`src/rtl/seg_scan_pkg.sv`:
```
// Shared types, constants and the leading-zero helper for the 7-segment scan controller.
package seg_scan_pkg;

  typedef enum logic [1:0] {
    OFF   = 2'd0,
    DRIVE = 2'd1,
    DEAD  = 2'd2
  } scan_state_t;

  localparam logic [3:0]  BCD_MAX    = 4'd9;
  localparam int unsigned MAX_DIGITS = 16;

  // Per-digit suppress vector: bit k set when digits k..num_digits-1 are all zero (digit 0 never set).
  function automatic logic [MAX_DIGITS-1:0] lz_mask(input logic [MAX_DIGITS-1:0][3:0] value,
                                                    input int unsigned num_digits);
    logic [MAX_DIGITS-1:0] mask;
    logic                  all_zero;
    mask     = '0;
    all_zero = 1'b1;
    for (int unsigned k = MAX_DIGITS - 1; k >= 1; k--) begin
      if (k < num_digits) begin
        all_zero     = all_zero && (value[k[3:0]] == 4'd0);
        mask[k[3:0]] = all_zero;
      end
    end
    return mask;
  endfunction

endpackage

```
`src/rtl/seg_slot_timer.sv`:
```
// Slot / dead-time counter with terminal-count flags for the scan controller.
module seg_slot_timer #(
  parameter int unsigned REFRESH_DIV = 50000,
  parameter int unsigned DEAD_CYCLES = 2,
  parameter int unsigned CNT_W       = 16
) (
  input  logic clk,
  input  logic rst_n,
  input  logic clr,
  input  logic in_dead,
  output logic drive_tc_c,
  output logic dead_tc_c
);

  localparam logic [CNT_W-1:0] DRIVE_TERM = CNT_W'(REFRESH_DIV - 1);
  localparam logic [CNT_W-1:0] DEAD_TERM  = CNT_W'((DEAD_CYCLES == 0) ? 0 : DEAD_CYCLES - 1);

  logic [CNT_W-1:0] cnt;

  assign drive_tc_c = (cnt == DRIVE_TERM);
  assign dead_tc_c  = (cnt == DEAD_TERM);

  // Count within the current phase; wrap to zero at the phase terminal or when cleared.
  always_ff @(posedge clk) begin
    if (!rst_n) begin
      cnt <= '0;
    end else if (clr || (in_dead ? dead_tc_c : drive_tc_c)) begin
      cnt <= '0;
    end else begin
      cnt <= cnt + CNT_W'(1);
    end
  end

endmodule

```
`src/rtl/seg_scan_ctrl.sv`:
```
// Time-multiplexed N-digit 7-segment scan controller with dead time, blanking and tear-free updates.
module seg_scan_ctrl
  import seg_scan_pkg::*;
#(
  parameter int unsigned NUM_DIGITS  = 4,
  parameter int unsigned REFRESH_DIV = 50000,
  parameter int unsigned DEAD_CYCLES = 2,
  parameter int unsigned BLANK_LZ    = 1
) (
  input  logic                    clk,
  input  logic                    rst_n,
  input  logic                    disp_en,
  input  logic                    upd_valid,
  input  logic [4*NUM_DIGITS-1:0] upd_value,
  output logic                    upd_ready,
  output logic [3:0]              bcd_digit,
  output logic                    seg_blank,
  output logic [NUM_DIGITS-1:0]   dig_en,
  output logic                    frame_done
);

  localparam int unsigned CNT_MAX  = (REFRESH_DIV > DEAD_CYCLES) ? REFRESH_DIV : DEAD_CYCLES;
  localparam int unsigned CNT_W    = $clog2((CNT_MAX > 2) ? CNT_MAX : 2);
  localparam int unsigned IDX_W    = $clog2((NUM_DIGITS > 2) ? NUM_DIGITS : 2);
  localparam logic [IDX_W-1:0] LAST_IDX = IDX_W'(NUM_DIGITS - 1);

  scan_state_t                     state, state_d;
  logic [IDX_W-1:0]                idx, idx_d;
  logic [NUM_DIGITS-1:0][3:0]      shadow, pending_val;
  logic                            pending, pending_d;
  logic                            advance, wrap, commit, accept, active;
  logic                            drive_tc, dead_tc;
  logic [MAX_DIGITS-1:0][3:0]      shadow_ext;
  logic [MAX_DIGITS-1:0]           lz;
  logic [3:0]                      cur_digit;
  logic [NUM_DIGITS-1:0]           dig_en_d;
  logic [3:0]                      bcd_d;
  logic                            seg_blank_d;

  seg_slot_timer #(
    .REFRESH_DIV (REFRESH_DIV),
    .DEAD_CYCLES (DEAD_CYCLES),
    .CNT_W       (CNT_W)
  ) u_timer (
    .clk        (clk),
    .rst_n      (rst_n),
    .clr        ((state == OFF) || !disp_en),
    .in_dead    (state == DEAD),
    .drive_tc_c (drive_tc),
    .dead_tc_c  (dead_tc)
  );

  assign shadow_ext = (4*MAX_DIGITS)'(shadow);
  assign lz         = lz_mask(shadow_ext, NUM_DIGITS);
  assign accept     = upd_valid && upd_ready;

  // Next-state, slot index advance, frame wrap and pending-value commit.
  always_comb begin
    state_d = state;
    idx_d   = idx;
    advance = 1'b0;
    wrap    = 1'b0;
    commit  = 1'b0;
    case (state)
      OFF: begin
        commit = pending;
        if (disp_en) begin
          state_d = DRIVE;
          idx_d   = '0;
        end
      end
      DRIVE: begin
        if (drive_tc) begin
          if (DEAD_CYCLES == 0) advance = 1'b1;
          else                  state_d = DEAD;
        end
      end
      DEAD: begin
        if (dead_tc) begin
          advance = 1'b1;
          state_d = DRIVE;
        end
      end
      default: state_d = OFF;
    endcase
    if (advance) begin
      if (idx == LAST_IDX) begin
        idx_d  = '0;
        wrap   = 1'b1;
        commit = pending;
      end else begin
        idx_d = idx + IDX_W'(1);
      end
    end
    if (!disp_en) begin
      state_d = OFF;
      idx_d   = '0;
      wrap    = 1'b0;
      commit  = (state == OFF) && pending;
    end
  end

  // Pending flag and pin values derived from the current state.
  always_comb begin
    pending_d   = pending;
    if (commit)      pending_d = 1'b0;
    else if (accept) pending_d = 1'b1;
    active      = (state == DRIVE) && disp_en;
    cur_digit   = shadow[idx];
    dig_en_d    = active ? (NUM_DIGITS'(1) << idx) : '0;
    bcd_d       = active ? cur_digit : 4'd0;
    seg_blank_d = !active || (cur_digit > BCD_MAX) || ((BLANK_LZ != 0) && lz[idx]);
  end

  // FSM state, slot index and display value registers.
  always_ff @(posedge clk) begin
    if (!rst_n) begin
      state       <= OFF;
      idx         <= '0;
      pending     <= 1'b0;
      pending_val <= '0;
      shadow      <= '0;
    end else begin
      state   <= state_d;
      idx     <= idx_d;
      pending <= pending_d;
      if (accept) pending_val <= upd_value;
      if (commit) shadow      <= pending_val;
    end
  end

  // Registered output pins.
  always_ff @(posedge clk) begin
    if (!rst_n) begin
      dig_en     <= '0;
      bcd_digit  <= 4'd0;
      seg_blank  <= 1'b1;
      frame_done <= 1'b0;
      upd_ready  <= 1'b1;
    end else begin
      dig_en     <= dig_en_d;
      bcd_digit  <= bcd_d;
      seg_blank  <= seg_blank_d;
      frame_done <= wrap;
      upd_ready  <= !pending_d;
    end
  end

endmodule

```
`config.mk`:
```
export PLATFORM = asap7
export DESIGN_NAME = seg_scan_ctrl
export DESIGN_NICKNAME = d
export VERILOG_FILES = /design/src/rtl/seg_scan_pkg.sv /design/src/rtl/seg_slot_timer.sv /design/src/rtl/seg_scan_ctrl.sv
export SDC_FILE = /design/constraint.sdc
export NUM_CORES = 1
export LEC_CHECK = 0
export ABC_AREA = 1
export BUFFER_PORTS_ARGS = -buffer_cell BUFx2_ASAP7_75t_R
export CAP_MARGIN = 20
export CORE_UTILIZATION = 55
export CORNER = BC
export CTS_BUF_LIST = BUFx8_ASAP7_75t_R BUFx16f_ASAP7_75t_R
export DETAILED_ROUTE_END_ITERATION = 8
export GPL_TIMING_DRIVEN = 0
export PLACE_DENSITY_LB_ADDON = 0.05
export REMOVE_ABC_BUFFERS = 1
export SLEW_MARGIN = 20
export SYNTH_ARGS = -nofsm -noshare
export SYNTH_HDL_FRONTEND = slang
export SYNTH_SLANG_ARGS = --single-unit
```
`constraint.sdc`:
```
# times in ps, capacitances in fF
create_clock -name clk -period 300 [get_ports clk]
set_input_delay 75 -clock clk [delete_from_list [all_inputs] [get_ports clk]]
set_output_delay 75 -clock clk [all_outputs]
set_load 2 [all_outputs]
```
# Word level (Yosys, flattened, before mapping)
# Index checks and enable logic that the tools add are counted.
dict set report totals {
  regBits 64
  in_bits 20
  output_inout_bits 11
  elab_cells 73
}
dict set report classes {
  n_addsub 2
  magnitude_cmp 3
  eq_ne 7
  shift 1
  mux 20
  bitwise_logic 1
  reduce_logical 22
}
# op n
set ops {}
lappend ops {{$add 16x1->16 const B} 1}
lappend ops {{$eq 16x1->1 const B} 1}
lappend ops {{$eq 16x16->1 const B} 1}
lappend ops {{$logic_not 4->1} 3}
lappend ops {{$mux 1} 11}
lappend ops {{$mux 2} 5}
lappend ops {{$bmux 4 s2} 1}
lappend ops {{$pmux 2 s3} 1}
lappend ops {{$reduce_and 2->1} 3}
lappend ops {{$logic_and 1x1->1} 5}
lappend ops {{$lt 2x5->1 const B} 1}
lappend ops {{$eq 2x2->1 const B} 2}
lappend ops {{$gt 4x4->1 const B} 1}
lappend ops {{$logic_or 1x1->1} 4}
lappend ops {{$mux 4} 1}
lappend ops {{$shl 1x2->4 const A} 1}
lappend ops {{$logic_not 1->1} 3}
lappend ops {{$lt 2x3->1 const B} 1}
lappend ops {{$reduce_and 3->1} 1}
lappend ops {{$add 2x1->2 const B} 1}
lappend ops {{$bmux 1 s2} 1}
lappend ops {{$eq 2x1->1 const B} 1}
lappend ops {{$logic_not 2->1} 1}
lappend ops {{$ne 2x1->1 const B} 1}
lappend ops {{4 further kinds} 4}

# Depth between registers and ports, before layout
# Gate-level depths: netlist (run 1).
dict set report logic_depth {
  depth_word 7
  depth_mapped 9
  depth_no_buf 9
}

# Cells and area by module
# A second synthesis (run 1) with hierarchy kept.
dict set report unflattened {
  hier_cells 365
  hier_area_um2 48.172
}
# module instances cells_each area_per_inst_um2 seq_area_each_um2
set by_module_without_submodules {}
lappend by_module_without_submodules {seg_scan_ctrl 1 251 33.053 13.997}
lappend by_module_without_submodules {seg_slot_timer 1 114 15.119 4.666}

# Worst setup path before layout (run 1)
# No wires, ideal clock.
dict set report synth_path {
  kind {input to register}
  from {input port rst_n}
  to {register u_timer.cnt[13]}
  setup_time_ps 15.3
  arrival_ps 191.2
  required_time_ps 284.7
  path_slack_ps 93.5
  path_stages 7
  n_path_buf 2
  cell_sequence {BUFx2 -> AND2x2 -> INVx2 -> AOI21x1 -> NAND2x2 -> BUFx12f -> AOI21x1}
}
dict set report synth_between {
  elab_chain_len 2
}
# element line
set synth_rtl {}
lappend synth_rtl {{start, declared} seg_scan_ctrl.sv:11} ;# input logic rst_n,
lappend synth_rtl {{$not 1->1 (no line)} n/a}
lappend synth_rtl {{$reduce_or 2->1 (no line)} n/a}
lappend synth_rtl {{end signal, assigned} seg_slot_timer.sv:30} ;# cnt <= cnt + CNT_W'(1);
lappend synth_rtl {{end, declared} seg_slot_timer.sv:18} ;# logic [CNT_W-1:0] cnt;
# Every way passes these cells.
# A chain may end at the register's enable or synchronous reset.

# Worst setup path after layout (run 1)
dict set report layout_path {
  from {input port rst_n}
  to {register u_timer.cnt[15]}
}
# Same word-level chain as after synthesis.

==> results of run 1 <==
critical path: stages:
cell     delay (ps)
BUFx2            57
AND2x2           35
INVx2            14
AOI21x1          16
NAND2x2          32
AOI21x1          18
routing by layer:
layer / vias up / wire [um] / GRT usage
M7: - / 0 / 0
M6: 0 / 0 / 0
M5: 0 / 19 / 0.0271
M4: 20 / 48 / 0.0252
M3: 78 / 262 / 0.114
M2: 1448 / 300 / 0.172
M1: 1187 / - / -
final cells by class:
type	instances	area [sq um]	share of cell area
timing repair buffer	31	2.39	0.0457
tap	66	1.92	0.0368
multi-input combinational	220	24.3	0.463
clock inverter	3	0.190	0.00362
inverter	63	2.83	0.0540
sequential	64	18.7	0.356
clock buffer	12	2.10	0.0401
Yosys cell counts (all sizes together) (3+ instances only):
cell type   n
XOR2        6
NOR2       61
AOI21      11
OAI21      21
BUF        11
DFFHQN     64
NAND3       5
OR4         3
AO21        7
NAND2      27
AND3       11
OA21       33
NOR3        8
INV        63
AND2       15
worst min-delay path by stage:
stage / cells after the start / end / startpoint
final: 3 / shadow[15]$_SDFFE_PN0P_ / pending_val[15]$_SDFFE_PN0P_
after global routing: 2 / pending_val[12]$_SDFFE_PN0P_ / upd_value[12]
after CTS: 3 / shadow[15]$_SDFFE_PN0P_ / pending_val[15]$_SDFFE_PN0P_
after floorplan: 3 / shadow[10]$_SDFFE_PN0P_ / pending_val[10]$_SDFFE_PN0P_
after detailed placement: 3 / shadow[11]$_SDFFE_PN0P_ / pending_val[11]$_SDFFE_PN0P_
after global placement: 3 / shadow[14]$_SDFFE_PN0P_ / pending_val[14]$_SDFFE_PN0P_
registers in the layout (all words and copies together) (netlist names):
| register | count |
|---|---|
| idx | 2 |
| shadow | 16 |
| state | 2 |
| frame_done | 1 |
| pending_val | 16 |
| bcd_digit | 4 |
| u_timer.cnt | 16 |
| pending | 1 |
| seg_blank | 1 |
| upd_ready | 1 |
| dig_en | 4 |
kinds of logic (layout without fill, tap and decap cells):
kind of cell | after synthesis | in the layout | synth area share
AO/OA/AOI/OAI | 79 | 79 | 0.185
XOR/XNOR | 7 | 7 | 0.0239
buffers and inverters | 74 | 109 | 0.0871
flip-flops | 64 | 64 | 0.397
AND/OR/NAND/NOR | 134 | 134 | 0.307
stage by stage:
step,instances,area (sq um),total power [W]
after floorplan,347,45.8,0.000458
after global placement,443,49.9,0.000478
after detailed placement,444,50.1,0.000479
after CTS,459,52.4,0.000776
after global routing,459,52.4,0.000792
final,459,52.4,0.000771
power by group:
group | internal, W | switching [W] | total [W]
Sequential | 0.000348 | 0.00000886 | 0.000357
Combinational | 0.0000533 | 0.0000593 | 0.000113
Clock | 0.000183 | 0.000118 | 0.000302
==> run_results.csv, run 1 <==
group,metric,value,unit
clock_tree,clock-sinks,64,
clock_tree,post-cts-setup-buffers,0,
power,powerDensity,14700,mW/mm^2
layout,syn_to_final_growth,11.4,%
grt,track_usage,0.0682,
timing,slew_headroom,0.595,
timing,finalCriticalPeriod,240,ps
critical_path,crit_path_start_kind,"input pin",
timing,drv_slew,0,
timing,hold_violations,0,
detailed_routing,routedWlPerCell,1.37,um
floorplan,start_util,0.575,
detailed_routing,drt_iter0_drc,41,
critical_path,reg2reg_slack,69,ps
floorplan,coreArea,81.8,sq um
synth,yosys.area.top_type,"DFFHQNx1",
timing,hold_slack,46.2,ps
timing,fin_setup_tns,0,ps
clock_tree,cts_root_buf,"BUFx8",
timing,finalCritPeriodShare,0.801,
detailed_routing,via_per_inst,5.95,
clock_tree,cts_resized,0,
synth,synth-seq-area-share,0.397,
timing,clock_skew,2.13,ps
hold_path,hold_path.class,"flop to flop",
critical_path,crit_path_max_fanout,34,
critical_path,cp-end-kind,"flop",
clock_tree,cts-hold-fix-buffers,0,
layout,fillers,453,
placement,place_congestion,0.522,
synth,ys_warn_count,1,
layout,final_common_cell,"DFFHQNx1",
grt,grt_max_degree,35,
synth,synth_area_leaders,"DFFHQNx1 40%, NOR2x1 8.7%, OA21x2 7.2%",
timing,fmax,4.16,GHz
critical_path,cp.arrival,266,ps
detailed_routing,drc,0,
grt,grt_pass1_vias,2624,
critical_path,endpoint,"u_timer.cnt[15]$_SDFF_PP0_",
floorplan,fp-row-count,33,
timing,setup_viol,0,
layout,final_cell_mix,"64 x DFFHQNx1, 60 x INVx1, 47 x NOR2x1",
layout,antenna_cells,0,
placement,pre_cts_ws,21.7,ps
grt,grt_pass1_wl,1100,um
synth,synth_cells,358,
placement,hpwl,470,um
grt,overflow,0,
layout,postLayoutCoreUtil,0.640,
floorplan,die_h,11.2,um
synth,synth_seq_cells,64,
floorplan,num_io_pins,31,
power,ir_drop,3.87,mV
floorplan,die_area,126,sq um
clock_tree,htreeDepth,3,
power,p_leak,31.5,nW
floorplan,die_w,11.2,um
synth,synth.avg_cell_area,0.131,sq um
detailed_routing,dr_total_vias,2733,
timing,rsz0062_at_grt,"no",
critical_path,rr_worst_depth,9,
clock_tree,cts.path.max_buffers,2,
critical_path,rr_startpoint,"u_timer.cnt[0]$_SDFF_PP0_",
clock_tree,cts_buffers,9,
status,outcome,"finished, final reports clean",
layout,layout-drive-gt1-share,0.333,
synth,syn_area,47.0,sq um
critical_path,startpoint,"rst_n",
critical_path,cp.required,325,ps
run,cap_violations,0,
critical_path,path_class,"input pin to flop",
timing,tightest_slew,130,ps
clock_tree,clkSlewWorstSetupHoldPaths,10,ps
clock_tree,worstSkewPairLatency,40,ps
synth,ys_types,32,
detailed_routing,first_pass_iters,4,
timing,setup_slack,59.6,ps
synth,ys.flop_type,"DFFHQNx1",
synth,yosysTopAreaCellShare,0.397,
placement,io_buffers,30,
detailed_routing,antenna_left,0,
detailed_routing,postRouteWirelength,631,um
critical_path,regToRegEndpoint,"shadow[3]$_SDFFE_PN0P_",
synth,async_reset_ff_frac,0,
clock_tree,cts_tree,"done",
layout,fin_nets,409,
No activity file was read; power rests on OpenSTA's default activity.
==> inputs of run 2 (changes only) <==
--- a/config.mk
+++ b/config.mk
@@ -8,7 +8,7 @@
 export ABC_AREA = 1
 export BUFFER_PORTS_ARGS = -buffer_cell BUFx2_ASAP7_75t_R
 export CAP_MARGIN = 20
-export CORE_UTILIZATION = 55
+export CORE_UTILIZATION = 54
 export CORNER = BC
 export CTS_BUF_LIST = BUFx8_ASAP7_75t_R BUFx16f_ASAP7_75t_R
 export DETAILED_ROUTE_END_ITERATION = 8
==> constraint.sdc (replaced) <==
# times in ps, capacitances in fF
create_clock -name clk -period 205 [get_ports clk]
set_input_delay 51.25 -clock clk [delete_from_list [all_inputs] [get_ports clk]]
set_output_delay 51.25 -clock clk [all_outputs]
set_load 2 [all_outputs]
==> run 2 against run 1 <==
  * Register-to-register slack worse by 58 ps
  * Global-route usage is 0.13 points higher
  * Core utilization down 1.6 points
  * Via count about the same
  * Non-clock buffer count rose by 6
  * Critical path type is now flop to flop
  * Clock power up 52%
  * Combinational power increased by 48%
  * Count of clock-buffer cells in the layout decreased by 1
  * Worst hold slack worse by 21 ps
  * Critical path depth increased by 2
  * Final cell count grew 2.0%
  * Clock skew grew 0.32 ps
==> run_results.csv, run 2 (same netlist as run 1, synthesis figures left out) <==
group,metric,value,unit
critical_path,path_class,"flop to flop",
timing,rsz0062_at_grt,"no",
critical_path,reg2reg_slack,11,ps
placement,io_buffers,30,
timing,finalCriticalPeriod,194,ps
detailed_routing,via_per_inst,5.84,
grt,overflow,0,
grt,grt_max_degree,35,
clock_tree,cts.path.max_buffers,2,
critical_path,cp-end-kind,"flop",
timing,hold_violations,0,
timing,setup_slack,10.7,ps
layout,final_cell_mix,"62 x DFFHQNx1, 60 x INVx1, 47 x NOR2x1",
detailed_routing,antenna_left,0,
hold_path,hold_path.class,"input pin to flop",
placement,place_congestion,0.493,
detailed_routing,routedWlPerCell,1.39,um
detailed_routing,first_pass_iters,4,
detailed_routing,drc,0,
detailed_routing,postRouteWirelength,649,um
critical_path,cp.arrival,226,ps
layout,reg_top3,"pending_val (16), shadow (16), u_timer.cnt (16)",
clock_tree,cts_buffers,9,
layout,antenna_cells,0,
detailed_routing,dr_total_vias,2731,
timing,hold_slack,25.3,ps
critical_path,crit_path_max_fanout,5,
clock_tree,cts-hold-fix-buffers,0,
clock_tree,cts_tree,"done",
grt,track_usage,0.0695,
timing,finalCritPeriodShare,0.948,
placement,placed_cell_area,50.2,sq um
power,powerDensity,21600,mW/mm^2
layout,syn_to_final_growth,13.1,%
grt,grt_pass1_wl,1140,um
placement,hpwl,488,um
run,cap_violations,0,
clock_tree,cts_root_buf,"BUFx8",
timing,setup_viol,0,
clock_tree,worstSkewPairLatency,40,ps
placement,pre_cts_ws,-49.1,ps
power,ir_drop,5.97,mV
clock_tree,clock-sinks,64,
floorplan,fp-row-count,34,
layout,fin_area,53.2,sq um
floorplan,start_util,0.551,
floorplan,die_h,11.3,um
timing,slew_headroom,0.719,
power,total_power,0.00115,W
timing,drv_slew,0,
floorplan,die_area,128,sq um
status,outcome,"finished, final reports clean",
floorplan,coreArea,85.3,sq um
timing,clock_skew,2.46,ps
layout,layout-drive-gt1-share,0.350,
floorplan,num_io_pins,31,
clock_tree,clkSlewWorstSetupHoldPaths,12,ps
floorplan,die_w,11.3,um
power,p_leak,32.7,nW
timing,tightest_slew,90.0,ps
detailed_routing,drt_iter0_drc,30,
layout,fin_nets,415,
timing,fmax,5.15,GHz
layout,final_common_cell,"DFFHQNx1",
critical_path,crit_path_start_kind,"flop",
clock_tree,htreeDepth,3,
grt,grt_pass1_vias,2592,
critical_path,cp.required,237,ps
-- run 2: area by class of cell --
class	count	area, sq um
fill	490	32.1
multi-input combinational	220	24.3
sequential	64	18.7
timing repair buffer	37	3.02
inverter	63	2.83
clock buffer	11	2.07
tap	68	1.98
clock inverter	5	0.321
-- run 2: routing by layer --
layer	GRT usage	up-vias	routed length, um
M1	-	1200	-
M2	0.171	1429	310
M3	0.119	80	274
M4	0.0267	22	44
M5	0.0276	0	21
M6	0	0	0
M7	0	-	0
-- run 2: per-stage QoR --
step / TNS [ps] / utilization / cells
2_1_floorplan: -273 / - / 347
3_3_place_gp: -1343 / 0.585 / 445
3_5_place_dp: -1008 / 0.588 / 446
4_1_cts: 0 / 0.617 / 463
5_1_grt: 0 / 0.624 / 468
6_report: 0 / 0.624 / 468
-- run 2: worst paths after layout --
| kind | depth (start not counted) | end | start |
|---|---|---|---|
| min | 2 | pending_val[12]$_SDFFE_PN0P_ | upd_value[12] |
| max reg2reg | 8 | u_timer.cnt[12]$_SDFF_PP0_ | u_timer.cnt[1]$_SDFF_PP0_ |
| max | 8 | u_timer.cnt[12]$_SDFF_PP0_ | u_timer.cnt[1]$_SDFF_PP0_ |
| min reg2reg | 3 | shadow[15]$_SDFFE_PN0P_ | pending_val[15]$_SDFFE_PN0P_ |
-- run 2: where the power goes --
| part | switching [W] | total, W | internal [W] |
|---|---|---|---|
| registers | 0.0000134 | 0.000522 | 0.000509 |
| clock network | 0.000188 | 0.000460 | 0.000273 |
| logic | 0.0000872 | 0.000167 | 0.0000795 |
| total | 0.000288 | 0.00115 | 0.000861 |
-- run 2: critical path, stage by stage (launching register included) --
cell and delay, ps:
DFFHQNx2 53, NOR2x2 14, NAND2x2 13, NOR2x2 18, NAND2x2 19, NOR2x1 15, NAND2x1 15, XNOR2x2 29
NOR2x2 7
-- run 2: what timing repair did --
item | in CTS | in global routing
pin swaps | 1 | 1
endpoints found under the hold margin | 0 | 0
gates resized for setup | 1 | 2
setup buffers | 1 | 5
cloned | 0 | 0
setup endpoints to repair | 15 | 3
==> inputs of run 3 (changes only) <==
--- a/config.mk
+++ b/config.mk
@@ -8,13 +8,12 @@
 export ABC_AREA = 1
 export BUFFER_PORTS_ARGS = -buffer_cell BUFx2_ASAP7_75t_R
 export CAP_MARGIN = 20
-export CORE_UTILIZATION = 54
+export CORE_UTILIZATION = 55
 export CORNER = BC
 export CTS_BUF_LIST = BUFx8_ASAP7_75t_R BUFx16f_ASAP7_75t_R
 export DETAILED_ROUTE_END_ITERATION = 8
 export GPL_TIMING_DRIVEN = 0
 export PLACE_DENSITY_LB_ADDON = 0.05
-export REMOVE_ABC_BUFFERS = 1
 export SLEW_MARGIN = 20
 export SYNTH_ARGS = -nofsm -noshare
 export SYNTH_HDL_FRONTEND = slang
==> constraint.sdc (replaced) <==
# times in ps, capacitances in fF
create_clock -name clk -period 220 [get_ports clk]
set_input_delay 55 -clock clk [delete_from_list [all_inputs] [get_ports clk]]
set_output_delay 55 -clock clk [all_outputs]
set_load 2 [all_outputs]
==> run 3 against run 2 <==
  * Worst setup slack improved by 8.5 ps
  * Via count rose by 2.4%
  * Combinational power down 7%
  * Routed wire length unchanged
  * Worst hold slack better by 3.8 ps
  * Sequential share of layout area shrank 0.31 points
  * Global-route usage increased by 0.22 points
  * Register-to-register slack better by 8 ps
  * Clock power decreased by 3%
  * Non-clock buffer count grew 3
  * Total power shrank 5.4%
==> run_results.csv, run 3 (same netlist as run 1, synthesis figures left out) <==
group,metric,value,unit
detailed_routing,routedWlPerCell,1.38,um
floorplan,die_area,126,sq um
layout,fin_area,53.6,sq um
critical_path,cp.arrival,231,ps
floorplan,die_w,11.2,um
placement,place_congestion,0.511,
grt,grt_max_degree,12,
layout,fillers,469,
timing,drv_slew,0,
grt,gr-usage-m3,0.128,
placement,io_buffers,29,
critical_path,crit_path_max_fanout,10,
timing,fmax,4.98,GHz
layout,final_common_cell,"DFFHQNx1",
run,cap_violations,0,
layout,layout-drive-gt1-share,0.347,
power,p_leak,33.1,nW
detailed_routing,antenna_left,0,
detailed_routing,drt_iter0_drc,31,
clock_tree,worstSkewPairLatency,40,ps
detailed_routing,dr_total_vias,2797,
grt,grt_pass1_vias,2625,
timing,setup_viol,0,
layout,antenna_cells,0,
grt,overflow,0,
critical_path,crit_path_start_kind,"flop",
floorplan,num_io_pins,31,
clock_tree,clkSlewWorstSetupHoldPaths,12,ps
clock_tree,cts_root_buf,"BUFx8",
timing,finalCritPeriodShare,0.913,
critical_path,path_class,"flop to flop",
detailed_routing,via_per_inst,5.96,
clock_tree,post-cts-setup-buffers,0,
hold_path,min-delay-start,"upd_value[10]",
grt,grt.busiest_layer,"M2",
clock_tree,cts_resized,0,
placement,hpwl,523,um
hold_path,whs_endpoint,"pending_val[10]$_SDFFE_PN0P_",
detailed_routing,drc,0,
timing,slew_headroom,0.776,
detailed_routing,postRouteWirelength,649,um
floorplan,coreArea,81.8,sq um
layout,fin_nets,418,
clock_tree,clock-sinks,64,
clock_tree,htreeDepth,3,
synth,syn-num-nets,378,
timing,fin_setup_tns,0,ps
critical_path,cp-end-kind,"flop",
critical_path,cp.required,250,ps
clock_tree,cts-hold-fix-buffers,0,
grt,grt_pass1_wl,1150,um
layout,final_cell_mix,"64 x DFFHQNx1, 61 x INVx1, 47 x NOR2x1",
clock_tree,cts.path.max_buffers,2,
timing,clock_skew,2.42,ps
critical_path,rr_worst_depth,8,
detailed_routing,first_pass_iters,2,
floorplan,fp-row-count,33,
grt,gr-usage-m4,0.0291,
power,powerDensity,20300,mW/mm^2
power,total_power,0.00109,W
timing,tightest_slew,71.7,ps
hold_path,holdPathStages,2,
timing,finalCriticalPeriod,201,ps
layout,seq_area,18.7,sq um
clock_tree,cts_tree,"done",
power,ir_drop,6.35,mV
placement,placed_cell_area,51.1,sq um
layout,postLayoutCoreUtil,0.655,
clock_tree,cts_buffers,9,
floorplan,die_h,11.2,um
timing,hold_violations,0,
layout,multi_input_area,24.3,sq um
critical_path,rr_startpoint,"u_timer.cnt[5]$_SDFF_PP0_",
floorplan,start_util,0.575,
timing,rsz0062_at_grt,"no",
status,outcome,"finished, final reports clean",
hold_path,hold_path.class,"input pin to flop",
layout,reg_top3,"pending_val (16), shadow (16), u_timer.cnt (16)",
critical_path,regToRegEndpoint,"u_timer.cnt[15]$_SDFF_PP0_",
grt,track_usage,0.0717,
grt,grt_use_m2,0.171,
critical_path,reg2reg_slack,19,ps
layout,syn_to_final_growth,13.9,%
[run 3: cell count changes in the layout (fill, tap and decap cells not counted), sizes merged]
cell  previous run  this run
BUF             48        51
[run 3: cell type report]
type	instances	share of cell area
Inverter	63	0.0528
Clock inverter	5	0.00544
Multi-Input combinational cell	220	0.453
Sequential cell	64	0.348
Tap cell	66	0.0359
Clock buffer	11	0.0414
Timing Repair Buffer	29	0.0395
Buffer	11	0.0237
[run 3: through the flow]
stage	hold slack (ps)	cells	setup WS [ps]
finish	29.0	469	19.2
global route	27.7	469	10.7
CTS	28.7	469	20.5
detailed placement	46.5	453	16.1
global placement	46.0	453	18.1
floorplan	44.5	358	26.4
[run 3: worst max-delay path, cell delays in order, from the launching register on]
cell and delay (ps):
DFFHQNx1 55, NAND2x2 18, INVx1 12, NAND2x1 11
NOR3x1 18, NAND3x1 17, NAND2x2 20, BUFx12f 22
AOI21x1 11
[run 3: power by group]
part / switching, W / total, W / internal, W
Clock: 0.000173 / 0.000446 / 0.000273
Combinational: 0.0000818 / 0.000156 / 0.0000737
Sequential: 0.0000123 / 0.000487 / 0.000474
[run 3: how the worst max path moves through the flow]
stage / from / to / slack [ps] / cells past startpoint
6_report: u_timer.cnt[5]$_SDFF_PP0_ / u_timer.cnt[15]$_SDFF_PP0_ / 19 / 8
5_1_grt: u_timer.cnt[11]$_SDFF_PP0_ / shadow[0]$_SDFFE_PN0P_ / 11 / 8
4_1_cts: u_timer.cnt[11]$_SDFF_PP0_ / shadow[1]$_SDFFE_PN0P_ / 20 / 8
3_5_place_dp: u_timer.cnt[1]$_SDFF_PP0_ / u_timer.cnt[12]$_SDFF_PP0_ / 16 / 8
3_3_place_gp: u_timer.cnt[1]$_SDFF_PP0_ / u_timer.cnt[12]$_SDFF_PP0_ / 18 / 8
2_1_floorplan: u_timer.cnt[1]$_SDFF_PP0_ / u_timer.cnt[12]$_SDFF_PP0_ / 26 / 8
[run 3: metal layers]
metal,share of wire,wire length [um],up-vias
M1,-,-,1206
M6,0,0,0
M5,0.026,17,0
M3,0.43,281,92
M7,0,0,-
M4,0.072,47,22
M2,0.47,303,1477
